<file path="config.mk">
export PLATFORM = asap7
export DESIGN_NAME = bcd_digit_counter
export DESIGN_NICKNAME = d
export VERILOG_FILES = /design/src/rtl/bcd_digit_counter.sv
export SDC_FILE = /design/constraint.sdc
export NUM_CORES = 1
export LEC_CHECK = 0
export ABC_AREA = 1
export BUFFER_PORTS_ARGS = -buffer_cell BUFx2_ASAP7_75t_R
export CORE_AREA = 0.5 0.5 14.6 14.8
export CORNER = TC
export CTS_BUF_LIST = BUFx8_ASAP7_75t_R
export DETAILED_ROUTE_END_ITERATION = 10
export DIE_AREA = 0 0 15.1 15.3
export PLACE_DENSITY = 0.6
export SLEW_MARGIN = 20
export SYNTH_ARGS = -nofsm -noshare
export SYNTH_HDL_FRONTEND = slang
export SYNTH_SLANG_ARGS = --single-unit
</file>
<file path="constraint.sdc">
# times in ps, capacitances in fF
create_clock -name CLOCK_50 -period 287 [get_ports CLOCK_50]
set_input_delay 0 -clock CLOCK_50 [delete_from_list [all_inputs] [get_ports CLOCK_50]]
set_output_delay 0 -clock CLOCK_50 [all_outputs]
set_load 5 [all_outputs]
</file>
<file path="src/rtl/bcd_digit_counter.sv">
// BCD digit (0-9) for a 7-segment decoder: debounced up/down keys, switch load and
// prescaled auto-increment, with carry/borrow pulses for chaining digits.

module bcd_key_debounce #(
    parameter int unsigned DEBOUNCE_CYCLES = 1000000
) (
    input  logic clk_i,
    input  logic rst_ni,
    input  logic key_ni,
    output logic press_o
);
    localparam int unsigned CW = $clog2(DEBOUNCE_CYCLES + 1);

    logic          sync1_q, sync2_q;
    logic          db_q, db_d;
    logic          db_prev_q;
    logic          press_q;
    logic [CW-1:0] cnt_q, cnt_d;

    // NOTE: every always_comb output gets a default first so no path can infer a latch.
    always_comb begin
        cnt_d = '0;
        db_d  = db_q;
        if (sync2_q != db_q) begin
            if (cnt_q == CW'(DEBOUNCE_CYCLES - 1)) begin
                db_d = sync2_q;
            end else begin
                cnt_d = cnt_q + 1'b1;
            end
        end
    end

    // NOTE: state uses non-blocking assignments so every flop samples pre-edge values.
    always_ff @(posedge clk_i or negedge rst_ni) begin
        if (!rst_ni) begin
            sync1_q   <= 1'b1;
            sync2_q   <= 1'b1;
            db_q      <= 1'b1;
            db_prev_q <= 1'b1;
            press_q   <= 1'b0;
            cnt_q     <= '0;
        end else begin
            sync1_q   <= key_ni;
            sync2_q   <= sync1_q;
            db_q      <= db_d;
            db_prev_q <= db_q;
            press_q   <= db_prev_q & ~db_q;
            cnt_q     <= cnt_d;
        end
    end

    assign press_o = press_q;
endmodule

module bcd_digit_counter #(
    parameter int unsigned DEBOUNCE_CYCLES  = 1000000,
    parameter int unsigned AUTO_TICK_CYCLES = 50000000
) (
    input  logic       CLOCK_50,
    input  logic       RESET_N,
    input  logic       KEY_UP_N,
    input  logic       KEY_DN_N,
    input  logic       AUTO_EN,
    input  logic       LOAD_EN,
    input  logic [3:0] LOAD_VAL,
    output logic [3:0] DIGIT,
    output logic       CARRY,
    output logic       BORROW
);
    localparam int unsigned PW = $clog2(AUTO_TICK_CYCLES + 1);

    typedef enum logic [1:0] {
        ACT_HOLD,
        ACT_LOAD,
        ACT_INC,
        ACT_DEC
    } action_e;

    logic          up_press, dn_press;
    logic          tick;
    logic [PW-1:0] pre_q, pre_d;
    logic [3:0]    digit_q, digit_d;
    logic          carry_q, carry_d;
    logic          borrow_q, borrow_d;
    action_e       action;

    bcd_key_debounce #(.DEBOUNCE_CYCLES(DEBOUNCE_CYCLES)) u_key_up (
        .clk_i   (CLOCK_50),
        .rst_ni  (RESET_N),
        .key_ni  (KEY_UP_N),
        .press_o (up_press)
    );

    bcd_key_debounce #(.DEBOUNCE_CYCLES(DEBOUNCE_CYCLES)) u_key_dn (
        .clk_i   (CLOCK_50),
        .rst_ni  (RESET_N),
        .key_ni  (KEY_DN_N),
        .press_o (dn_press)
    );

    assign tick = AUTO_EN && (pre_q == PW'(AUTO_TICK_CYCLES - 1));

    always_comb begin
        pre_d = '0;
        if (AUTO_EN && !tick) begin
            pre_d = pre_q + 1'b1;
        end
    end

    // Load wins outright; simultaneous presses cancel; a tick only counts when no key fired.
    always_comb begin
        action = ACT_HOLD;
        if (LOAD_EN) begin
            action = (LOAD_VAL <= 4'd9) ? ACT_LOAD : ACT_HOLD;
        end else if (up_press && dn_press) begin
            action = ACT_HOLD;
        end else if (up_press) begin
            action = ACT_INC;
        end else if (dn_press) begin
            action = ACT_DEC;
        end else if (tick) begin
            action = ACT_INC;
        end
    end

    always_comb begin
        digit_d  = digit_q;
        carry_d  = 1'b0;
        borrow_d = 1'b0;
        unique case (action)
            ACT_LOAD: digit_d = LOAD_VAL;
            ACT_INC: begin
                if (digit_q == 4'd9) begin
                    digit_d = 4'd0;
                    carry_d = 1'b1;
                end else begin
                    digit_d = digit_q + 4'd1;
                end
            end
            ACT_DEC: begin
                if (digit_q == 4'd0) begin
                    digit_d  = 4'd9;
                    borrow_d = 1'b1;
                end else begin
                    digit_d = digit_q - 4'd1;
                end
            end
            default: digit_d = digit_q;
        endcase
    end

    always_ff @(posedge CLOCK_50 or negedge RESET_N) begin
        if (!RESET_N) begin
            pre_q    <= '0;
            digit_q  <= 4'd0;
            carry_q  <= 1'b0;
            borrow_q <= 1'b0;
        end else begin
            pre_q    <= pre_d;
            digit_q  <= digit_d;
            carry_q  <= carry_d;
            borrow_q <= borrow_d;
        end
    end

    assign DIGIT  = digit_q;
    assign CARRY  = carry_q;
    assign BORROW = borrow_q;
endmodule

</file>
==> impl_results.md, run 1 <==
- Period minus WS final: around 280 ps
- CTS root buf: BUFx8
- P per Cell Area: 6380 mW/mm^2
- RePlAce Congestion: about 0.55
- Routed wire length per instance: roughly 1.5 um
- Share of power burned in registers: around two fifths
- Failing checks: hold timing
- Yosys warning count: 1
- Worst-Skew Late Latency: ~54 ps
- Combinational share of power: 13.6%
- Synth Instances: 493
- DRC: 0
- Setup WS pre-CTS: between 0.8 and 0.9 ps
- Global-route wire length before repair: approximately 1900 um
- Synth top area share: 45.9%
- Nets: 667
- Leak: 0.0575 uW
- Maximum fanout along the worst path: 6
- Rel. slew slack: 73.0%
- DR vias/cell: 5.80
- Overall Power: approximately 530 uW
- IO Port Bufs: 15
- Slew @ Worst Pin: between 80 and 90 ps
- CP startpoint: pre_q[0]$_DFF_PN0_
- Area Growth Syn to Fin: 21.8%
- Switch share: between 30% and 40%
- Sw power: around 170 uW
- Flops & latches, synth: 82
- Antenna Violating Nets Remaining: 0
- Reg2Reg Setup Slack: roughly 8 ps
- Post-route setup slack: between 8 and 9 ps
- Top_reg_cell synth: DFFASRHQNx1
- Final hold slack: -0.319 ps
- FF-to-FF path depth: 8
- Top post-synthesis cells by area: DFFASRHQNx1, NOR2x1, NAND2x1, AND3x1, INVx1
- Sink Count: between 80 and 90
- Setup CP Type: register to register
- Pins Over Slew Limit: 0
- Fin. Hold Viols: 2
- TritonCTS clock tree: built
- Row Count: 52
- Tcrit/Tclk final: a little over nine tenths
- H-tree depth: 3
- Cell Int Power: 354 uW
- Initial Util: around a third
- Crit path launch type: register
- RR Startpoint: pre_q[0]$_DFF_PN0_
- Drt first pass iters: 3
- Horiz. Die Dim: between 15 and 20 um
- Layout Skew: ~3.2 ps
- Aggregate global routing overflow: 0
- Peak VDD IR: 0.00272 V
- RSZ-0062 raised after global routing: yes
- CP Data Arrival Time: between 300 and 400 ps
- Pin count of the biggest net entering global routing: 34
- Asr flop ratio synth: 100%
- Max Cap Viol: 0
- CP Capture Type: register
- Vias post-DR: 4446
- Share of cells above drive strength 1: 22.5%
- # IOs: 16
- Antenna cells: 0
- Status: complete, but fails checks
- Die Span Y: roughly 15 um
- Total die area: about 230 um^2
- Yosys cell types: 30
- DP Wirelength: ~850 um
- Hold crit path type: primary input to async pin
- Worst R2R End: pre_q[20]$_DFF_PN0_
- Global Route Usage Sum: 6.33%
- Clock transition at path regs: 17 ps
- Syn_area_per_cell: 0.137 um^2
- Total CTS buffers: 9
- Most frequent cells in the layout: DFFASRHQNx1, TIEHIx1, NOR2x1
- Routed WL: 1120 um
- Synth Cell Area: between 60 and 70 um^2
- Core region area: a little under 200 um^2
- Clock power share: between 40 and 50%
- Sequential fraction of the synthesis area: 45.9%
- WP data required: around 320 ps
- Fmax: between 3000 and 4000 MHz
- Post-synth top area cell: DFFASRHQNx1
- Final Setup Violations: 0
- CTS max path bufs: 2
- Initial drt markers: slightly below 70
- Vias in the first global route: approximately 4300
-- worst max-delay path, stage by stage (launching register included) --
cell         delay (ps)
DFFASRHQNx1          66
NOR2x1               28
NAND2x2              20
INVx2                22
AND3x2               40
NAND2x2              18
BUFx3                26
OAI21x1              11
AND3x1               26
-- worst max-delay path by stage --
stage	endpoint	slack (ps)
final	pre_q[20]$_DFF_PN0_	8
after detailed placement	u_key_up.cnt_q[14]$_DFF_PN0_	0.9
after CTS	u_key_up.cnt_q[18]$_DFF_PN0_	1
after global routing	u_key_up.cnt_q[18]$_DFF_PN0_	-5
after floorplan	u_key_up.cnt_q[14]$_DFF_PN0_	4
after global placement	u_key_up.cnt_q[14]$_DFF_PN0_	6
-- cell type report --
| class | instances | area, um^2 |
|---|---|---|
| multi-input cells | 325 | 32.5 |
| flip-flops and latches | 82 | 31.1 |
| well taps | 104 | 3.03 |
| repair buffers | 75 | 6.31 |
| tie cells | 82 | 3.59 |
| inverters | 82 | 3.76 |
| fillers | 1011 | 115 |
| clock buffers | 10 | 1.75 |
| clock inverters | 6 | 0.408 |
-- through the flow --
stage          setup TNS [ps]  instances  util [%]  cell area (um^2)
6_report                    0        766      41.8              82.4
2_1_floorplan               0        574         -              71.2
3_5_place_dp                0        725      39.6              78.1
5_1_grt                 -15.6        766      41.8              82.4
4_1_cts                     0        759      41.4              81.6
3_3_place_gp                0        725      39.6              78.1
-- power by group through the flow --
stage / sequential [uW] / combinational, uW / clock (uW)
finish: 208 / 71.7 / 246
global placement: 213 / 65.7 / 0
floorplan: 213 / 46.9 / 0
global route: 208 / 76.3 / 262
detailed placement: 213 / 66.4 / 0
CTS: 208 / 70.6 / 252
-- synthesized netlist by cell type (7+ instances only) --
cell type,number
NOR2x1,81
DFFASRHQNx1,82
AND4x1,11
OR3x1,7
AO21x1,16
NAND2x1,59
AND2x2,20
NOR3x1,8
OAI21x1,18
INVx1,76
AOI21x1,23
AND3x1,40
OA21x2,9
-- registers in the layout, indices dropped and copies added, names as in the netlist --
name / cells
pre_q: 26
u_key_up.sync2_q: 1
u_key_dn.press_o: 1
u_key_dn.sync1_q: 1
BORROW: 1
u_key_dn.sync2_q: 1
u_key_dn.db_q: 1
u_key_up.sync1_q: 1
u_key_dn.db_prev_q: 1
u_key_up.cnt_q: 20
CARRY: 1
u_key_up.db_prev_q: 1
u_key_dn.cnt_q: 20
u_key_up.db_q: 1
DIGIT: 4
u_key_up.press_o: 1
-- timing repair --
action                                 4_1_cts  5_1_grt
setup endpoints to repair                    0       21
hold buffers                                18        0
gates resized for setup                      0        4
setup buffers                                0        7
endpoints found under the hold margin       24        0
-- per-layer routing --
layer  track usage [%]  routed length, um
M5                1.69                 18
M4                1.51                 51
M7                   0                  0
M2                14.0                454
M6                   0                  0
M3                13.5                593
-- cells by family after synthesis --
group / count (synthesis) / share of synthesized area, %
AO/OA/AOI/OAI: 67 / 10.7
XOR/XNOR: 6 / 1.42
buffers and inverters: 85 / 6.21
flip-flops: 82 / 45.9
other: 1 / 0.0647
AND/OR/NAND/NOR: 252 / 35.6
Power figures use the tool's default switching activity.
==> inputs of run 2 (changes only) <==
Settings changed: MAX_ROUTING_LAYER from default to M5, SETUP_SLACK_MARGIN from default to 50.0.
==> run 2 against run 1 <==
Against the previous run:
- the flow now finishes without violations
- worst hold slack better by 8.9 ps
- fmax is 3.1% higher
- clock skew is 1.5 ps higher
- clock power is 8.9% higher
- via count is 5.3% higher
- core utilization is 3.8 points higher
- count of clock-buffer cells in the layout is 1 higher
- critical path type unchanged
- highest routed layer unchanged
==> impl_results.md, run 2 (synthesis gave the netlist of run 1 again) <==
- Status: completed
- Final hold slack: around 8.6 ps
- Antenna cells: 0
- Pin count of the biggest net entering global routing: 21
- Switch share: about a third
- DP Wirelength: slightly below 900 um
- Most frequent cells in the layout: DFFASRHQNx1, TIEHIx1, NOR2x1
- FILL cells: 960
- IO Port Bufs: 15
- Hold crit path type: primary input to register
- Aggregate global routing overflow: 0
- Share of cells above drive strength 1: ~32%
- Maximum fanout along the worst path: 6
- Setup CP Type: register to register
- P per Cell Area: slightly above 6000 mW/mm^2
- Max incr delay on CP: about 64 ps
- Share of power burned in registers: between 30% and 40%
- WP depth: 8
- Initial drt markers: 85
- Period minus WS final: 270 ps
- Global Route Usage Sum: 8.83%
- Total CTS buffers: 9
- Die Span Y: about 15 um
- RePlAce Congestion: roughly 0.64
- Drt first pass iters: 3
- Horiz. Die Dim: between 15 and 20 um
- Total die area: 231 um^2
- Nets: between 700 and 800
- Placed Area: between 70 and 80 um^2
- Tcrit/Tclk final: a little over nine tenths
- Routed wire length per instance: about 1.5 um
- Crit path cell chain: NOR2x1, NAND2x2, INVx3, AND3x4, NAND2x2, NOR2x1, NAND2x1, AND3x1
- Slew @ Worst Pin: 67.2 ps
- # IOs: 16
- Worst-Skew Late Latency: approximately 56 ps
- Cells after DPL: around 730
- Setup WS pre-CTS: -1.56 ps
- Crit path launch type: register
- Fmax: roughly 3700 MHz
- Final Setup Violations: 0
- Design Area, Final: 89.8 um^2
- Vias post-DR: around 4700
- Hold Path Stages: 6
- Row Count: 52
- WP data required: between 300 and 400 ps
- Sink Count: 82
- Pins Over Slew Limit: 0
- Global-route wire length before repair: just over 2000 um
- Fin cells: between 800 and 900
- Largest register FFs: 26
- Area Growth Syn to Fin: 32.8%
- TritonCTS clock tree: built
- DRC: 0
- DR vias/cell: ~5.7
- CP bufs+invs: 1
- Combinational share of power: between 10 and 15%
- Routed WL: 1190 um
- Leak: 0.0715 uW
- Peak VDD IR: 0.00225 V
- CP Data Arrival Time: 307 ps
- CP Capture Type: register
- CTS max path bufs: 2
- Vias in the first global route: about 4600
- H-tree depth: 3
- Crit-path leading delay family: simple AND/OR/NAND/NOR gates
- Slowest-stage cell, CP: DFFASRHQNx1
- Antenna Violating Nets Remaining: 0
- FF-to-FF path depth: 8
- Max Cap Viol: 0
- Largest regs: pre_q (26), u_key_dn.cnt_q (20), u_key_up.cnt_q (20)
- Cell Int Power: 373 uW
- Largest reg by FF count: pre_q
- RSZ-0062 raised after global routing: yes
- Core region area: approximately 200 um^2
- Clock power share: around half
- Sw power: approximately 180 uW
- Rel. slew slack: 79.0%
- Layout Skew: about 4.7 ps
- Initial Util: about a third
- Clock transition at path regs: 20 ps
- Post-route setup slack: about 17 ps
- Fin. Hold Viols: 0
- CTS root buf: BUFx8
==> run 2: cell types whose count changed in the layout (fill, tap and decap cells not counted), sizes merged <==
cell  change
BUF      +51
==> run 2: final cells by class <==
| class | count | area (um^2) | share of cell area (%) |
|---|---|---|---|
| well taps | 104 | 3.03 | 3.38 |
| repair buffers | 125 | 11.5 | 12.8 |
| repair inverters | 1 | 0.117 | 0.130 |
| clock inverters | 5 | 0.452 | 0.503 |
| flip-flops and latches | 82 | 31.1 | 34.6 |
| multi-input cells | 325 | 34.2 | 38.0 |
| inverters | 82 | 3.99 | 4.45 |
| clock buffers | 11 | 1.92 | 2.14 |
| tie cells | 82 | 3.59 | 3.99 |
==> run 2: per-stage QoR <==
step	setup TNS [ps]	util (%)	total power, uW
2_1_floorplan	0	-	261
3_3_place_gp	0	40.3	280
3_5_place_dp	-2.91	40.3	281
4_1_cts	0	44.5	560
5_1_grt	0	45.6	579
6_report	0	45.6	557
==> run 2: path summary, 6_finish.rpt <==
path	startpoint	to	slack, ps
worst max-delay path	pre_q[0]$_DFF_PN0_	pre_q[20]$_DFF_PN0_	17
worst min-delay path	LOAD_VAL[1]	DIGIT[1]$_DFFE_PN0P_	9
worst max register to register	pre_q[0]$_DFF_PN0_	pre_q[20]$_DFF_PN0_	17
worst min register to register	u_key_up.sync1_q$_DFF_PN1_	u_key_up.sync2_q$_DFF_PN1_	47
max in group asynchronous	RESET_N	u_key_up.cnt_q[9]$_DFF_PN0_	209
min in group asynchronous	RESET_N	pre_q[0]$_DFF_PN0_	12
==> run 2: worst register-to-register path, delay by kind of cell (launching register included) <==
kind / cells / stage delay, ps
buffers and inverters: 1 / 16
AND/OR/NAND/NOR: 7 / 172
flip-flops: 1 / 64
==> run 2: per-layer routing <==
layer / wire, um / global-route usage [%] / vias up
M7: 0 / - / -
M1: - / - / 1907
M6: 0 / - / 0
M4: 58 / 2.16 / 13
M3: 639 / 14.6 / 131
M5: 10 / 1.13 / 0
M2: 482 / 15.0 / 2631
==> run 2: what timing repair did <==
| action | CTS | global route |
|---|---|---|
| cloned | 1 | 0 |
| endpoints found under the hold margin | 33 | 0 |
| setup endpoints to repair | 58 | 60 |
| setup buffers | 35 | 16 |
| pin swaps | 35 | 33 |
| resized for setup | 29 | 14 |
| hold buffers | 21 | 0 |
==> run 2: power by group through the flow <==
stage | combinational, uW | clock [uW] | sequential [uW]
final | 80.8 | 268 | 208
after global routing | 85.7 | 286 | 208
after CTS | 78.4 | 273 | 208
after detailed placement | 67.2 | 0 | 213
after global placement | 66.6 | 0 | 213
after floorplan | 47.9 | 0 | 213
==> inputs of run 3 (changes only) <==
Settings changed: CELL_PAD_IN_SITES_DETAIL_PLACEMENT from default to 0, CELL_PAD_IN_SITES_GLOBAL_PLACEMENT from default to 1, CORE_AREA 0.5 0.5 14.6 14.8 to 0.5 0.5 15.6 15.8, DIE_AREA 0 0 15.1 15.3 to 0 0 16.1 16.3, PLACE_DENSITY 0.6 to 0.69, SYNTH_HIERARCHICAL from default to 1, SYNTH_MINIMUM_KEEP_SIZE from default to 0.
==> run 3 against run 2 <==
Against the previous run:
- clock skew shrank 1.1 ps
- cell area grew 7.1%
- wire length grew 10%
- count of clock-buffer cells in the layout shrank 2
- flip-flop and latch count is the same
- power shrank 6.6%
- global-route usage shrank 0.43 points
- die area grew 14%
- combinational power grew 1%
- largest cell class unchanged
- register-to-register slack gained 3 ps
==> impl_results.md, run 3 <==
- DRC: 0
- CTS max path bufs: 2
- Routed WL: roughly 1300 um
- Antenna Violating Nets Remaining: 0
- Share of cells above drive strength 1: between 30% and 40%
- P per Cell Area: between 5000 and 6000 mW/mm^2
- DR vias/cell: between 5 and 6
- Worst R2R End: pre_q[13]$_DFF_PN0_
- Top post-synthesis cells by count: DFFASRHQNx1, INVx1, NOR2x1
- Top_reg_cell synth: DFFASRHQNx1
- Setup TNS: 0 ps
- Total die area: 262 um^2
- Syn_area_per_cell: between 0.1 and 0.15 um^2
- Multi-input gate area: between 40 and 50 um^2
- Total CTS buffers: 9
- Slew @ Worst Pin: approximately 110 ps
- Fin. Hold Viols: 0
- CTS root buf: BUFx8
- Worst-Skew Late Latency: 55 ps
- FF-to-FF path depth: 9
- Post-synth top area cell: DFFASRHQNx1
- Sink Count: 82
- Sw power: 176 uW
- Horiz. Die Dim: approximately 16 um
- Leak: ~0.073 uW
- Slowest-stage cell, CP: DFFASRHQNx1
- WP data required: 322 ps
- RePlAce Congestion: around 0.57
- Final hold slack: around 2.3 ps
- Switch share: approximately 34%
- IO Port Bufs: 15
- Crit path cell chain: NOR2x2, AND2x4, NAND2x2, NOR2x2, NAND2x2, AND2x6, INVx8, AO21x2, AOI21x1
- Flops & latches, synth: a little over 80
- CP bufs+invs: 1
- Routed wire length per instance: 1.54 um
- TritonCTS clock tree: built
- Die Span Y: 16.3 um
- H-tree depth: 3
- Row Count: 56
- Crit-path leading delay family: simple AND/OR/NAND/NOR gates
- Max incr delay on CP: roughly 68 ps
- Setup CP Type: register to register
- Max Cap Viol: 0
- Yosys cell types: 34
- Vias in the first global route: a little under 5000
- CP Data Arrival Time: between 300 and 400 ps
- Top post-synthesis cells by area: DFFASRHQNx1, NOR2x1, NAND2x1, NAND2x2, AOI21x1
- Asr flop ratio synth: 100%
- RSZ-0062 raised after global routing: yes
- Pin count of the biggest net entering global routing: 32
- Largest register FFs: 26
- Clock transition at path regs: about 17 ps
- Initial drt markers: 44
- Period minus WS final: about 270 ps
- Drt first pass iters: 3
- Cell Int Power: roughly 340 uW
- Area Growth Syn to Fin: 23.7%
- Layout Skew: 3.60 ps
- Synth top area share: approximately 40%
- Hold crit path type: primary input to register
- Rel. slew slack: 64.2%
- Tcrit/Tclk final: 93.1%
- Global-route wire length before repair: roughly 2200 um
- RR Startpoint: pre_q[20]$_DFF_PN0_
- Combinational share of power: between 10% and 20%
- DP Wirelength: ~940 um
- CP Capture Type: register
- Status: completed
- Maximum fanout along the worst path: 7
- Global Route Usage Sum: 8.41%
- Initial Util: between 30 and 40%
- Pins Over Slew Limit: 0
- Vias post-DR: 4997
- Share of power burned in registers: 40.1%
- Aggregate global routing overflow: 0
- Yosys warning count: 34
- Sequential standard cell area: between 30 and 40 um^2
- Antenna cells: 0
- Sequential fraction of the synthesis area: between 30% and 40%
- Largest reg by FF count: pre_q
- Final Setup Violations: 0
- Most frequent cells in the layout: DFFASRHQNx1, TIEHIx1, INVx1
- Synth Instances: ~550
- Core region area: 227 um^2
- FILL cells: between 1000 and 1500
- # IOs: 16
- Synth Cell Area: 77.8 um^2
- CP startpoint: pre_q[20]$_DFF_PN0_
- Peak VDD IR: ~0.0027 V
- Fmax: roughly 3700 MHz
- Reg2Reg Setup Slack: ~20 ps
- Largest regs: pre_q (26), u_key_dn/cnt_q (20), u_key_up/cnt_q (20)
- Crit path launch type: register
- WP depth: 9
- Nets: around 750
- Most frequent cell after synthesis: DFFASRHQNx1
- Critical Path End: pre_q[13]$_DFF_PN0_
- Clock power share: 44.2%
[run 3: changes by cell type in the layout (fill, tap and decap cells not counted), moves of 10 or more]
cell / change
NAND3x1: +12
BUFx6f: -10
AND3x1: -17
NOR2x1: -10
NAND2x2: +15
NOR2x2: +10
NAND2x1: +11
[run 3: layout make-up]
cell class / instances / area share, %
multi-input cells: 373 / 44.5
clock inverters: 6 / 0.333
clock buffers: 9 / 1.64
repair buffers: 111 / 10.2
well taps: 112 / 3.39
inverters: 80 / 3.91
tie cells: 82 / 3.73
flip-flops and latches: 82 / 32.3
[run 3: kinds of logic after synthesis]
logic type             share of synthesized area (%)
AO/OA/AOI/OAI                                   12.8
other                                          0.169
AND/OR/NAND/NOR                                 39.4
flip-flops                                      40.0
XOR/XNOR                                        1.24
buffers and inverters                           6.37
[run 3: layer usage]
layer	vias up	share of wire, %	global-route usage [%]	routed length, um
M1	2018	-	-	-
M2	2826	40	14.4	525
M3	137	54	13.9	708
M4	16	4.9	1.93	65
M5	0	1.2	1.12	16
M6	0	0	-	0
M7	-	0	-	0
[run 3: worst min path at each step]
stage | startpoint | end | slack [ps] | depth (start not counted)
final | LOAD_VAL[3] | DIGIT[3]$_DFFE_PN0P_ | 2 | 5
after CTS | LOAD_VAL[3] | DIGIT[3]$_DFFE_PN0P_ | 0.4 | 5
after floorplan | RESET_N | u_key_dn/db_prev_q$_DFF_PN1_ | -27 | 0
after global placement | KEY_UP_N | u_key_up/sync1_q$_DFF_PN1_ | 5 | 1
after detailed placement | KEY_UP_N | u_key_up/sync1_q$_DFF_PN1_ | 6 | 1
after global routing | LOAD_VAL[3] | DIGIT[3]$_DFFE_PN0P_ | 1 | 5
[run 3: power by group through the flow]
stage / clock network, uW / registers (uW) / logic [uW]
after floorplan: 0 / 213 / 53.3
after global placement: 0 / 214 / 69.1
after detailed placement: 0 / 214 / 69.6
after CTS: 235 / 209 / 80.8
after global routing: 245 / 209 / 86.9
final: 230 / 208 / 82.0
[run 3: what timing repair did]
action | CTS | global route
hold endpoints to repair | 31 | 0
gates resized for setup | 20 | 10
setup buffers | 32 | 25
pin swaps | 30 | 37
hold buffers | 20 | 0
endpoints found under the setup margin | 47 | 50
gates cloned | 1 | 0
[run 3: metrics by stage]
step	instance area (um^2)	cells	setup WS, ps	util, %	total power [uW]
after detailed placement	86.1	762	8.74	37.9	283
final	96.2	855	19.8	42.4	520
after CTS	93.5	830	17.6	41.2	524
after floorplan	81.3	624	18.2	-	266
after global placement	86.1	762	14.2	37.9	283
after global routing	96.2	855	9.45	42.4	541
[run 3: worst register-to-register path, stage delays in order, from the launching register on]
cell         delay (ps)
DFFASRHQNx1          68
NOR2x2               23
AND2x4               26
NAND2x2              13
NOR2x2               16
NAND2x2              14
AND2x6               33
INVx8                14
AO21x2               29
AOI21x1              12
